[src/rtl/dmem_arbiter.sv]
// -----------------------------------------------------------------------------
// dmem_arbiter
//
// Single-port arbiter and sequencer in front of the pipelined MIPS data memory.
// The memory is shared between the CPU MEM stage and an external loader/debug
// port, which preloads operands and dumps results. The memory has a 1-cycle
// registered read, so a read grant is always followed by one response cycle.
// While that response cycle is in progress no new access is issued.
//
// Optional feature macro: DMEM_ARB_LOCK_EN
//   When defined, an extra input ext_lock lets the external port hold the
//   memory for a burst of accesses. The CPU is stalled for the whole burst.
//
// Ports:
//   clk, reset        clock, synchronous active-high reset
//   cpu_req/we/addr/wdata   MEM-stage access request (LW/SW)
//   cpu_stall         hold the MEM stage and every earlier stage
//   cpu_rdata/rvalid  load response, one cycle after the load grant
//   ext_req/we/addr/wdata   external access request
//   ext_lock          (DMEM_ARB_LOCK_EN only) request exclusive ownership
//   ext_gnt           external request accepted this cycle
//   ext_rdata/rvalid  external read response, one cycle after the grant
//   mem_en/we/addr/wdata    memory access strobe and command
//   mem_rdata         memory read data, valid the cycle after a read strobe
// -----------------------------------------------------------------------------
module dmem_arbiter #(
  parameter int ADDR_W   = 8,
  parameter int DATA_W   = 32,
  parameter int MAX_WAIT = 4
) (
  input  logic              clk,
  input  logic              reset,

  input  logic              cpu_req,
  input  logic              cpu_we,
  input  logic [ADDR_W-1:0] cpu_addr,
  input  logic [DATA_W-1:0] cpu_wdata,
  output logic              cpu_stall,
  output logic [DATA_W-1:0] cpu_rdata,
  output logic              cpu_rvalid,

  input  logic              ext_req,
  input  logic              ext_we,
  input  logic [ADDR_W-1:0] ext_addr,
  input  logic [DATA_W-1:0] ext_wdata,
`ifdef DMEM_ARB_LOCK_EN
  input  logic              ext_lock,
`endif
  output logic              ext_gnt,
  output logic [DATA_W-1:0] ext_rdata,
  output logic              ext_rvalid,

  output logic              mem_en,
  output logic              mem_we,
  output logic [ADDR_W-1:0] mem_addr,
  output logic [DATA_W-1:0] mem_wdata,
  input  logic [DATA_W-1:0] mem_rdata
);

  // IDLE is the only state in which new accesses are arbitrated; the two
  // read states are the response cycles of the registered memory read.
  typedef enum logic [1:0] {
    IDLE   = 2'd0,
    CPU_RD = 2'd1,
    EXT_RD = 2'd2
  } state_t;

  localparam logic [3:0] MAX_WAIT_C = 4'(MAX_WAIT);

  state_t     state;
  logic [3:0] wait_cnt;
  logic       cpu_rvalid_q;
  logic       ext_rvalid_q;
  logic       cpu_win;
  logic       ext_win;
  logic       locked;
  logic       lock_active;

`ifdef DMEM_ARB_LOCK_EN
  logic locked_q;

  // A lock only takes effect while ext keeps ext_lock high; the first IDLE
  // cycle with ext_lock low falls straight back to normal arbitration.
  assign locked      = locked_q;
  assign lock_active = locked_q && ext_lock;
`else
  assign locked      = 1'b0;
  assign lock_active = 1'b0;
`endif

  // Arbitration. The CPU wins by default so the pipeline keeps flowing; ext
  // wins when the CPU is not asking, when it has been starved for MAX_WAIT
  // cycles, or while it holds the lock. Nothing is granted during reset or
  // while a read response is being returned.
  always_comb begin
    cpu_win = 1'b0;
    ext_win = 1'b0;
    if (!reset && state == IDLE) begin
      if (lock_active) begin
        ext_win = ext_req;
      end else if (ext_req && (!cpu_req || wait_cnt == MAX_WAIT_C)) begin
        ext_win = 1'b1;
      end else if (cpu_req) begin
        cpu_win = 1'b1;
      end
    end
  end

  // The winner's command goes straight to the memory in the grant cycle so
  // a write completes in one cycle and a read returns one cycle later.
  always_comb begin
    mem_en    = 1'b0;
    mem_we    = 1'b0;
    mem_addr  = '0;
    mem_wdata = '0;
    if (cpu_win) begin
      mem_en    = 1'b1;
      mem_we    = cpu_we;
      mem_addr  = cpu_addr;
      mem_wdata = cpu_wdata;
    end else if (ext_win) begin
      mem_en    = 1'b1;
      mem_we    = ext_we;
      mem_addr  = ext_addr;
      mem_wdata = ext_wdata;
    end
  end

  // The CPU is held whenever its request cannot finish this cycle: it lost
  // arbitration, it was granted a load (data arrives next cycle), or the
  // memory is busy returning ext read data. A granted store and the load
  // response cycle both release the pipeline.
  always_comb begin
    cpu_stall = 1'b0;
    if (!reset && cpu_req) begin
      case (state)
        IDLE:    cpu_stall = !(cpu_win && cpu_we);
        EXT_RD:  cpu_stall = 1'b1;
        default: cpu_stall = 1'b0;
      endcase
    end
  end

  assign ext_gnt    = ext_win;
  assign cpu_rvalid = cpu_rvalid_q;
  assign ext_rvalid = ext_rvalid_q;
  assign cpu_rdata  = mem_rdata;
  assign ext_rdata  = mem_rdata;

  // Sequencer. A read grant moves to the matching response state for one
  // cycle and raises that side's rvalid together with it; writes never leave
  // IDLE. Reset drops any response still in flight.
  always_ff @(posedge clk) begin
    if (reset) begin
      state        <= IDLE;
      cpu_rvalid_q <= 1'b0;
      ext_rvalid_q <= 1'b0;
    end else begin
      cpu_rvalid_q <= 1'b0;
      ext_rvalid_q <= 1'b0;
      case (state)
        IDLE: begin
          if (cpu_win && !cpu_we) begin
            state        <= CPU_RD;
            cpu_rvalid_q <= 1'b1;
          end else if (ext_win && !ext_we) begin
            state        <= EXT_RD;
            ext_rvalid_q <= 1'b1;
          end
        end
        CPU_RD:  state <= IDLE;
        EXT_RD:  state <= IDLE;
        default: state <= IDLE;
      endcase
    end
  end

  // Starvation counter for ext. It only counts IDLE cycles in which ext asked
  // and lost, holds through response cycles, and restarts whenever ext is
  // served or withdraws. It stays at zero while ext owns the lock.
  always_ff @(posedge clk) begin
    if (reset) begin
      wait_cnt <= '0;
    end else if (!ext_req || ext_win || locked) begin
      wait_cnt <= '0;
    end else if (state == IDLE && wait_cnt < MAX_WAIT_C) begin
      wait_cnt <= wait_cnt + 4'd1;
    end
  end

`ifdef DMEM_ARB_LOCK_EN
  // Lock ownership: taken when ext is granted with ext_lock high, dropped in
  // the first IDLE cycle that sees ext_lock low.
  always_ff @(posedge clk) begin
    if (reset) begin
      locked_q <= 1'b0;
    end else if (ext_win && ext_lock) begin
      locked_q <= 1'b1;
    end else if (state == IDLE && !ext_lock) begin
      locked_q <= 1'b0;
    end
  end
`endif

endmodule

[config.mk]
export PLATFORM = asap7
export DESIGN_NAME = dmem_arbiter
export DESIGN_NICKNAME = d
export VERILOG_FILES = /design/src/rtl/dmem_arbiter.sv
export SDC_FILE = /design/constraint.sdc
export NUM_CORES = 1
export LEC_CHECK = 0
export BUFFER_PORTS_ARGS = -buffer_cell BUFx2_ASAP7_75t_R
export CAP_MARGIN = 0
export CORE_MARGIN = 1
export CORE_UTILIZATION = 39
export CORNER = BC
export CTS_CLUSTER_DIAMETER = 25
export DETAILED_ROUTE_END_ITERATION = 16
export GPL_TIMING_DRIVEN = 0
export HOLD_SLACK_MARGIN = 15.0
export PLACE_DENSITY_LB_ADDON = 0.1
export SLEW_MARGIN = 20
export SYNTH_ARGS = -nofsm -noshare
export SYNTH_HDL_FRONTEND = slang
export SYNTH_SLANG_ARGS = --single-unit
[constraint.sdc]
# times in ps, capacitances in fF
create_clock -name clk -period 320 [get_ports clk]
set_input_delay 32 -clock clk [delete_from_list [all_inputs] [get_ports clk]]
set_output_delay 32 -clock clk [all_outputs]
set_load 3 [all_outputs]
==> results.toml, run 1 <==
[synthesis]
syn_area_per_cell_um2 = 0.0944
yosysMostFrequentCell = "BUFx2"
yosysTopAreaCell = "BUFx2"
syn-instance-count = 258
synth_nets = 376
synth_area_um2 = 24.4
ys_seq_area_frac = 0.0958
ys_types = 20
yosysTopAreaCellShare = 0.242
synthTopCellsByCount = "81 x BUFx2, 45 x AND3x1, 43 x AND4x1"
synth_seq_cells = 8
synth_area_leaders = "BUFx2 24%, AND4x1 18%, AO21x2 16%"
synth_ff_type = "DFFHQNx1"
ys_warn_count = 1
synthArstFlopShare = 0

[worst_setup_path]
arrival_ps = 200
required_ps = 288
path_max_fanout = 10
crit_path_start_kind = "flip-flop"
cp_top_family = "buffers and inverters"
critical-path-max-stage-delay_ps = 42
cpMaxStageDelayCell = "DFFHQNx1"
cp-end-kind = "output port"
critPathBufInv = 3
path_class = "flip-flop to output port"
path_cells = "AND2x4, AND2x4, BUFx4f, BUFx2, AND3x1, AO21x2, BUFx2"

[floorplanning]
ioPinCount = 228
core_um2 = 59.2
initial_core_util = 0.412
die_h_um = 9.90
fp.dieW_um = 9.90
core.rowCount = 28
dieArea_um2 = 98.1

[grt]
grtUsagem2 = 0.210
overflow = 0
grt_busiest_layer = "M2"
grt_pass1_wl_um = 1340
grt_use_m4 = 0.0413
track_usage = 0.105
grt_pass1_vias = 3023
grtUsagem3 = 0.179
grt_start_max_net_pins = 11

[min_path]
holdCritPathClass = "input pin to flip-flop"

[clock_network]
cts_setup_buffers = 0
cts_made_buffers = 3
cts_sinks = 8
cts_tree = "done"
clk-insertion-delay-late_ps = 28
clk_pin_slew_worst_paths_ps = 11
cts_max_level = 1
cts_hold_buffers = 0
cts_root_buf = "BUFx2"
cts-root-to-sink-buffers = 2
cts_resized = 0

[timing]
fmax_mhz = 4300
fin_worst_skew_ps = 1.46
setup_viol = 0
tns_ps = 0
post-route-period-util = 0.726
slew_violations = 0
rsz0062_at_grt = "false"
setup_ws_ps = 87.6
hold_viol = 0
hold_slack_ps = 22.9
max_slew_margin = 0.906
worst_pin_slew_ps = 30.0
final.min_clock_period_ps = 232

[run_status]
status = "finished, final reports clean"

[routing]
ant_nets = 0
vias_per_cell = 6.09
totalWireLength_um = 911
wire_per_inst_um = 1.79
vias = 3108
drt_iter0_markers = 51
dr.pass1.iters = 3
drc = 0

[placed_design]
place_hpwl_um = 797
pre_cts_ws_ps = 120
port_buffers = 193
place_congestion = 0.551
post_dp_cell_area_um2 = 40.1

[final_layout]
utilization = 0.681
drive_above_1_share = 0.751
nets = 574
fill_cells = 418
postLayoutCellArea_um2 = 40.3
area_growth_pct = 65.4
n_antenna_cell = 0

[power_and_ir_drop]
p_leak_uw = 0.0263
peakVddDrop_uv = 1230
p_per_area_nw_per_um2 = 5720

[job]
drv_cap = 0
[per-layer routing]
layer  up-vias  part of all wire  wire length (µm)
M7           -                 0                 0
M6           0                 0                 0
M5           0              0.15               141
M4         137              0.14               130
M3         299              0.39               353
M2        1427              0.31               286
M1        1245                 -                 -
[power by group]
part	switching, µW	internal, µW
clock network	12.6	12.6
logic	78.0	87.5
registers	0.643	39.0
[registers in the layout (all words and copies together), names as in the netlist]
register	cells
state	2
wait_cnt	4
cpu_rvalid	1
ext_rvalid	1
[tightest hold or removal path: cells and delay by family]
kind                   cells  cell delay [ps]
buffers and inverters      2               18
and+or+nand+nor            1               12
[layout make-up]
type | instances | area [µm²] | share of cell area
buffer | 91 | 6.87 | 0.170
clock buffer | 3 | 0.219 | 0.00543
inverter | 11 | 0.496 | 0.0123
multi-input combinational | 148 | 14.7 | 0.364
sequential | 8 | 2.33 | 0.0579
tap | 56 | 1.63 | 0.0405
timing repair buffer | 193 | 14.1 | 0.349
[cell families (layout without fill, tap and decap cells)]
| logic type | Yosys count | after routing | synth area share |
|---|---|---|---|
| AO/OA/AOI/OAI | 48 | 48 | 0.207 |
| XOR/XNOR | 1 | 1 | 0.00658 |
| buffers and inverters | 102 | 298 | 0.302 |
| flip-flops | 8 | 8 | 0.0958 |
| AND/OR/NAND/NOR | 99 | 99 | 0.388 |
[layout by cell type, fill, tap and decap left out, drive strengths merged]
master,instances
NAND2,2
XNOR2,1
OA21,3
DFFHQN,8
AND2,8
AND3,45
BUF,287
INV,11
AO31,1
AND4,43
AOI21,3
AO21,41
OR3,1
[path summary, 6_finish.rpt]
path                  to  depth (start not counted)        start  slack (ps)
max          mem_addr[0]                          7     state[0]          88
min             state[0]                          3       cpu_we          23
max reg2reg  wait_cnt[0]                          5  wait_cnt[1]         164
min reg2reg  wait_cnt[3]                          2  wait_cnt[3]          51
[per-stage QoR]
stage	power, µW	instances
finish	230	510
CTS	232	510
floorplan	146	258
global route	238	510
global placement	206	507
detailed placement	207	507
Power figures use the tool's default switching activity.
==> run 2, diff against run 1 <==
--- a/config.mk
+++ b/config.mk
@@ -8,7 +8,7 @@
 export BUFFER_PORTS_ARGS = -buffer_cell BUFx2_ASAP7_75t_R
 export CAP_MARGIN = 0
 export CORE_MARGIN = 1
-export CORE_UTILIZATION = 39
+export CORE_UTILIZATION = 33
 export CORNER = BC
 export CTS_CLUSTER_DIAMETER = 25
 export DETAILED_ROUTE_END_ITERATION = 16
==> constraint.sdc (replaced) <==
# times in ps, capacitances in fF
create_clock -name clk -period 210 [get_ports clk]
set_input_delay 21 -clock clk [delete_from_list [all_inputs] [get_ports clk]]
set_output_delay 21 -clock clk [all_outputs]
set_load 3 [all_outputs]
==> results.toml, run 2 (synthesized netlist as in run 1, its figures left out) <==
[run_status]
status = "finished with violations"
violations = "setup timing"

[clock_network]
cts_made_buffers = 3
cts_root_buf = "BUFx2"
cts_max_level = 1
clk-insertion-delay-late_ps = 28
clk_pin_slew_worst_paths_ps = 12
cts-root-to-sink-buffers = 2
cts_tree = "done"
cts_sinks = 8

[final_layout]
area_growth_pct = 77.4
fill_cells = 491
final_common_cell = "BUFx2"
n_antenna_cell = 0
drive_above_1_share = 0.756
postLayoutCellArea_um2 = 43.2
reg_top3 = "wait_cnt (4), state (2)"
largest_reg_flops = 4
top_register = "wait_cnt"
nets = 588
seq_area_um2 = 2.33
multi_input_area_um2 = 15.0
final_cells = 530
layout_common_cells = "266 x BUFx2, 45 x AND3x1, 43 x AND4x1, 39 x AO21x2, 15 x BUFx3"

[timing]
tns_ps = -0.324
fmax_mhz = 4760
slew_violations = 0
setup_ws_ps = -0.217
fin_worst_skew_ps = 1.70
worst_pin_slew_ps = 36.6
rsz0062_at_grt = "true"
max_slew_margin = 0.886
hold_viol = 0
setup_viol = 3
final.min_clock_period_ps = 210
post-route-period-util = 1.00

[worst_setup_path]
required_ps = 189
cpMaxStageDelayCell = "DFFHQNx1"
arrival_ps = 189
crit_path_start_kind = "flip-flop"
critical-path-max-stage-delay_ps = 39
path_cells = "AND2x2, AO31x2, BUFx4f, AND4x1, AO21x2, BUFx2"
path_class = "flip-flop to output port"
path_max_fanout = 10
cp-end-kind = "output port"
r2r_setup_slack_ps = 51

[power_and_ir_drop]
p_leak_uw = 0.0294
p_per_area_nw_per_um2 = 8660
peakVddDrop_uv = 1430
total_power_uw = 374

[routing]
drc = 0
totalWireLength_um = 959
drt_iter0_markers = 81
dr.pass1.iters = 2
vias = 3220
ant_nets = 0
vias_per_cell = 6.08
wire_per_inst_um = 1.81

[grt]
grt_start_max_net_pins = 11
grtUsagem3 = 0.154
grtUsagem2 = 0.187
grt_pass1_vias = 3068
grt_pass1_wl_um = 1350
overflow = 0
grt_busiest_layer = "M2"
grt_use_m4 = 0.0417
track_usage = 0.0918

[floorplanning]
core_um2 = 71.4
ioPinCount = 228
core.rowCount = 31
dieArea_um2 = 112
initial_core_util = 0.341
die_h_um = 10.6
fp.dieW_um = 10.6

[placed_design]
port_buffers = 193
place_congestion = 0.539
post_dp_cell_area_um2 = 40.2
place_hpwl_um = 782
dp_cells = 513

[job]
drv_cap = 0

[min_path]
holdCritPathClass = "input pin to flip-flop"
==> run 2: cell types whose count changed in the layout (fill, tap and decap cells not counted), sizes merged <==
cell / previous run / this run
NAND2: 2 / 3
AO31: 1 / 2
BUF: 287 / 299
==> run 2: final cells by class <==
class                   instances  area share
plain buffers                  91       0.183
clock buffers                   3     0.00506
inverters                      11      0.0115
multi-input cells             150       0.347
flip-flops and latches          8      0.0540
well taps                      62      0.0418
repair buffers                205       0.358
==> run 2: metrics by stage <==
step                utilization  worst slack (ps)  hold WS (ps)
floorplan                     -              42.4          26.7
finish                    0.605            -0.217          23.8
global placement          0.563              21.5          42.8
detailed placement        0.563              20.0          42.9
global route              0.605             -5.68          24.2
CTS                       0.578             0.891          24.4
==> run 2: power breakdown <==
part | switching, µW | total (µW) | internal, µW | leakage, µW
registers | 0.720 | 60.2 | 59.4 | 0.00131
logic | 124 | 275 | 151 | 0.0280
clock network | 19.3 | 38.4 | 19.1 | 0.000130
==> run 2: what timing repair did <==
action / in CTS / in global routing
pin swaps: 1 / 2
setup buffers: 3 / 4
setup endpoints to repair: 40 / 39
gates resized for setup: 16 / 30
cloned: 0 / 5
hold buffers: 2 / 0
endpoints found under the hold margin: 4 / 0
==> run 2: critical path: cells and delay by family (launching register included) <==
family | cells | cell delay [ps]
AND/OR/NAND/NOR | 2 | 44
AO/OA/AOI/OAI | 2 | 38
flip-flops | 1 | 39
buffers and inverters | 2 | 37
==> run 2: per-layer routing <==
metal	wire, µm	part of all wire
M7	0	0
M6	0	0
M5	143	0.15
M4	142	0.15
M3	363	0.38
M2	310	0.32
==> run 2: final timing paths <==
path / start / end / cells after the start
setup / recovery: wait_cnt[1] / mem_wdata[11] / 6
setup reg to reg: wait_cnt[1] / state[0] / 5
hold / removal: ext_we / ext_rvalid / 4
hold reg to reg: wait_cnt[3] / wait_cnt[3] / 2
==> run 3, diff against run 2 <==
--- a/config.mk
+++ b/config.mk
@@ -7,14 +7,16 @@
 export LEC_CHECK = 0
 export BUFFER_PORTS_ARGS = -buffer_cell BUFx2_ASAP7_75t_R
 export CAP_MARGIN = 0
+export CELL_PAD_IN_SITES_DETAIL_PLACEMENT = 0
+export CELL_PAD_IN_SITES_GLOBAL_PLACEMENT = 1
 export CORE_MARGIN = 1
-export CORE_UTILIZATION = 33
+export CORE_UTILIZATION = 24
 export CORNER = BC
 export CTS_CLUSTER_DIAMETER = 25
 export DETAILED_ROUTE_END_ITERATION = 16
 export GPL_TIMING_DRIVEN = 0
 export HOLD_SLACK_MARGIN = 15.0
-export PLACE_DENSITY_LB_ADDON = 0.1
+export PLACE_DENSITY = 0.89
 export SLEW_MARGIN = 20
 export SYNTH_ARGS = -nofsm -noshare
 export SYNTH_HDL_FRONTEND = slang
==> constraint.sdc (replaced) <==
# times in ps, capacitances in fF
create_clock -name clk -period 255 [get_ports clk]
set_input_delay 25.5 -clock clk [delete_from_list [all_inputs] [get_ports clk]]
set_output_delay 25.5 -clock clk [all_outputs]
set_load 3 [all_outputs]
==> results.toml, run 3 (synthesized netlist as in run 1, its figures left out) <==
[clock_network]
cts_sinks = 8
cts_made_buffers = 3
cts_tree = "done"
clk-insertion-delay-late_ps = 27
cts_max_level = 1
cts_root_buf = "BUFx2"
cts_hold_buffers = 0
cts_resized = 0
clk_pin_slew_worst_paths_ps = 11
cts-root-to-sink-buffers = 2
cts_setup_buffers = 0

[worst_setup_path]
path_class = "flip-flop to output port"
crit_start = "wait_cnt[1]"
critical-path-max-stage-delay_ps = 47
r2r_setup_slack_ps = 98
critPathBufInv = 2
rr_startpoint = "wait_cnt[1]"
r2r_end = "wait_cnt[0]"
arrival_ps = 203
cp-end-kind = "output port"
worst-path-stages = 6
path_max_fanout = 10
rr_worst_depth = 5
required_ps = 230
path_cells = "AND2x2, AO31x2, NAND2x2, BUFx3, AO21x2, BUFx2"
crit_path_end = "mem_wdata[19]"
cp_top_family = "compound AO/OA/AOI/OAI gates"
cpMaxStageDelayCell = "DFFHQNx1"
crit_path_start_kind = "flip-flop"

[floorplanning]
ioPinCount = 228
die_h_um = 12.1
dieArea_um2 = 146
initial_core_util = 0.243
core_um2 = 100
fp.dieW_um = 12.1
core.rowCount = 37

[power_and_ir_drop]
p_seq_frac = 0.171
p_leak_uw = 0.0263
comb_power_share = 0.721
p_sw_uw = 116
peakVddDrop_uv = 1770
p_int_uw = 174
switching_share = 0.399
p_per_area_nw_per_um2 = 7110
clkPwrFrac = 0.108

[routing]
vias = 3086
drc = 0
wire_per_inst_um = 1.84
dr.pass1.iters = 2
vias_per_cell = 5.84
totalWireLength_um = 972
drt_iter0_markers = 27
ant_nets = 0

[grt]
track_usage = 0.0768
grt_start_max_net_pins = 11
overflow = 0
grt_pass1_wl_um = 1510
grt_pass1_vias = 3134

[final_layout]
top_register = "wait_cnt"
final_cells = 528
multi_input_area_um2 = 14.7
area_growth_pct = 67.5
nets = 574
reg_top3 = "wait_cnt (4), state (2)"
final_common_cell = "BUFx2"
n_antenna_cell = 0
seq_area_um2 = 2.33
largest_reg_flops = 4
fill_cells = 569
drive_above_1_share = 0.751
layout_common_cells = "277 x BUFx2, 45 x AND3x1, 43 x AND4x1, 39 x AO21x2, 10 x INVx1"

[placed_design]
port_buffers = 193
dp_cells = 525
place_hpwl_um = 848
place_congestion = 0.566

[timing]
slew_violations = 0
max_slew_margin = 0.895
worst_pin_slew_ps = 33.5
setup_viol = 0
post-route-period-util = 0.894
rsz0062_at_grt = "false"
tns_ps = 0
hold_viol = 0
fmax_mhz = 4390
final.min_clock_period_ps = 228
fin_worst_skew_ps = 1.27

[min_path]
holdCritPathClass = "input pin to flip-flop"

[job]
drv_cap = 0

[run_status]
status = "finished, final reports clean"
## run 3: layout make-up
| type | instances | area share |
|---|---|---|
| Tap cell | 74 | 0.0529 |
| Sequential cell | 8 | 0.0572 |
| Buffer | 91 | 0.168 |
| Timing Repair Buffer | 193 | 0.345 |
| Multi-Input combinational cell | 148 | 0.359 |
| Clock buffer | 3 | 0.00536 |
| Inverter | 11 | 0.0121 |
## run 3: layer usage
layer	vias to the layer above	GRT usage	routed length (µm)
M5	0	0.0447	119
M6	0	0	0
M2	1428	0.155	316
M4	135	0.0389	134
M7	-	0	0
M1	1245	-	-
M3	278	0.142	401
## run 3: metrics by stage
| step | utilization | power (µW) | hold WS [ps] | cell area [µm²] | setup slack [ps] |
|---|---|---|---|---|---|
| finish | 0.407 | 290 | 17.4 | 40.8 | 27.0 |
| global route | 0.407 | 301 | 16.2 | 40.8 | 19.4 |
| CTS | 0.407 | 292 | 16.9 | 40.8 | 27.6 |
| detailed placement | 0.405 | 262 | 46.9 | 40.6 | 58.2 |
| global placement | 0.405 | 260 | 46.2 | 40.6 | 60.1 |
| floorplan | - | 183 | 31.2 | 24.4 | 82.9 |
## run 3: power groups by stage
stage	Clock (µW)	Sequential (µW)	Combinational, µW
floorplan	0	51.1	132
global placement	0	51.1	209
detailed placement	0	51.1	210
CTS	31.3	49.8	211
global route	34.1	49.8	218
finish	31.2	49.8	209
## run 3: worst min-delay path by stage
| stage | depth (start not counted) | slack (ps) | startpoint | endpoint |
|---|---|---|---|---|
| after floorplan | 2 | 31 | cpu_we | cpu_rvalid |
| after global placement | 3 | 46 | cpu_we | state[0] |
| after detailed placement | 3 | 47 | cpu_we | state[0] |
| after CTS | 3 | 17 | cpu_we | state[0] |
| after global routing | 3 | 16 | cpu_we | state[0] |
| final | 3 | 17 | cpu_we | state[0] |
## run 3: worst reg2reg max path, delay by kind of cell, from the launching register on
family                 cells  stage delay, ps
buffers and inverters      1              25
flip-flops                 1              47
AO/OA/AOI/OAI              2              43
AND/OR/NAND/NOR            2              40
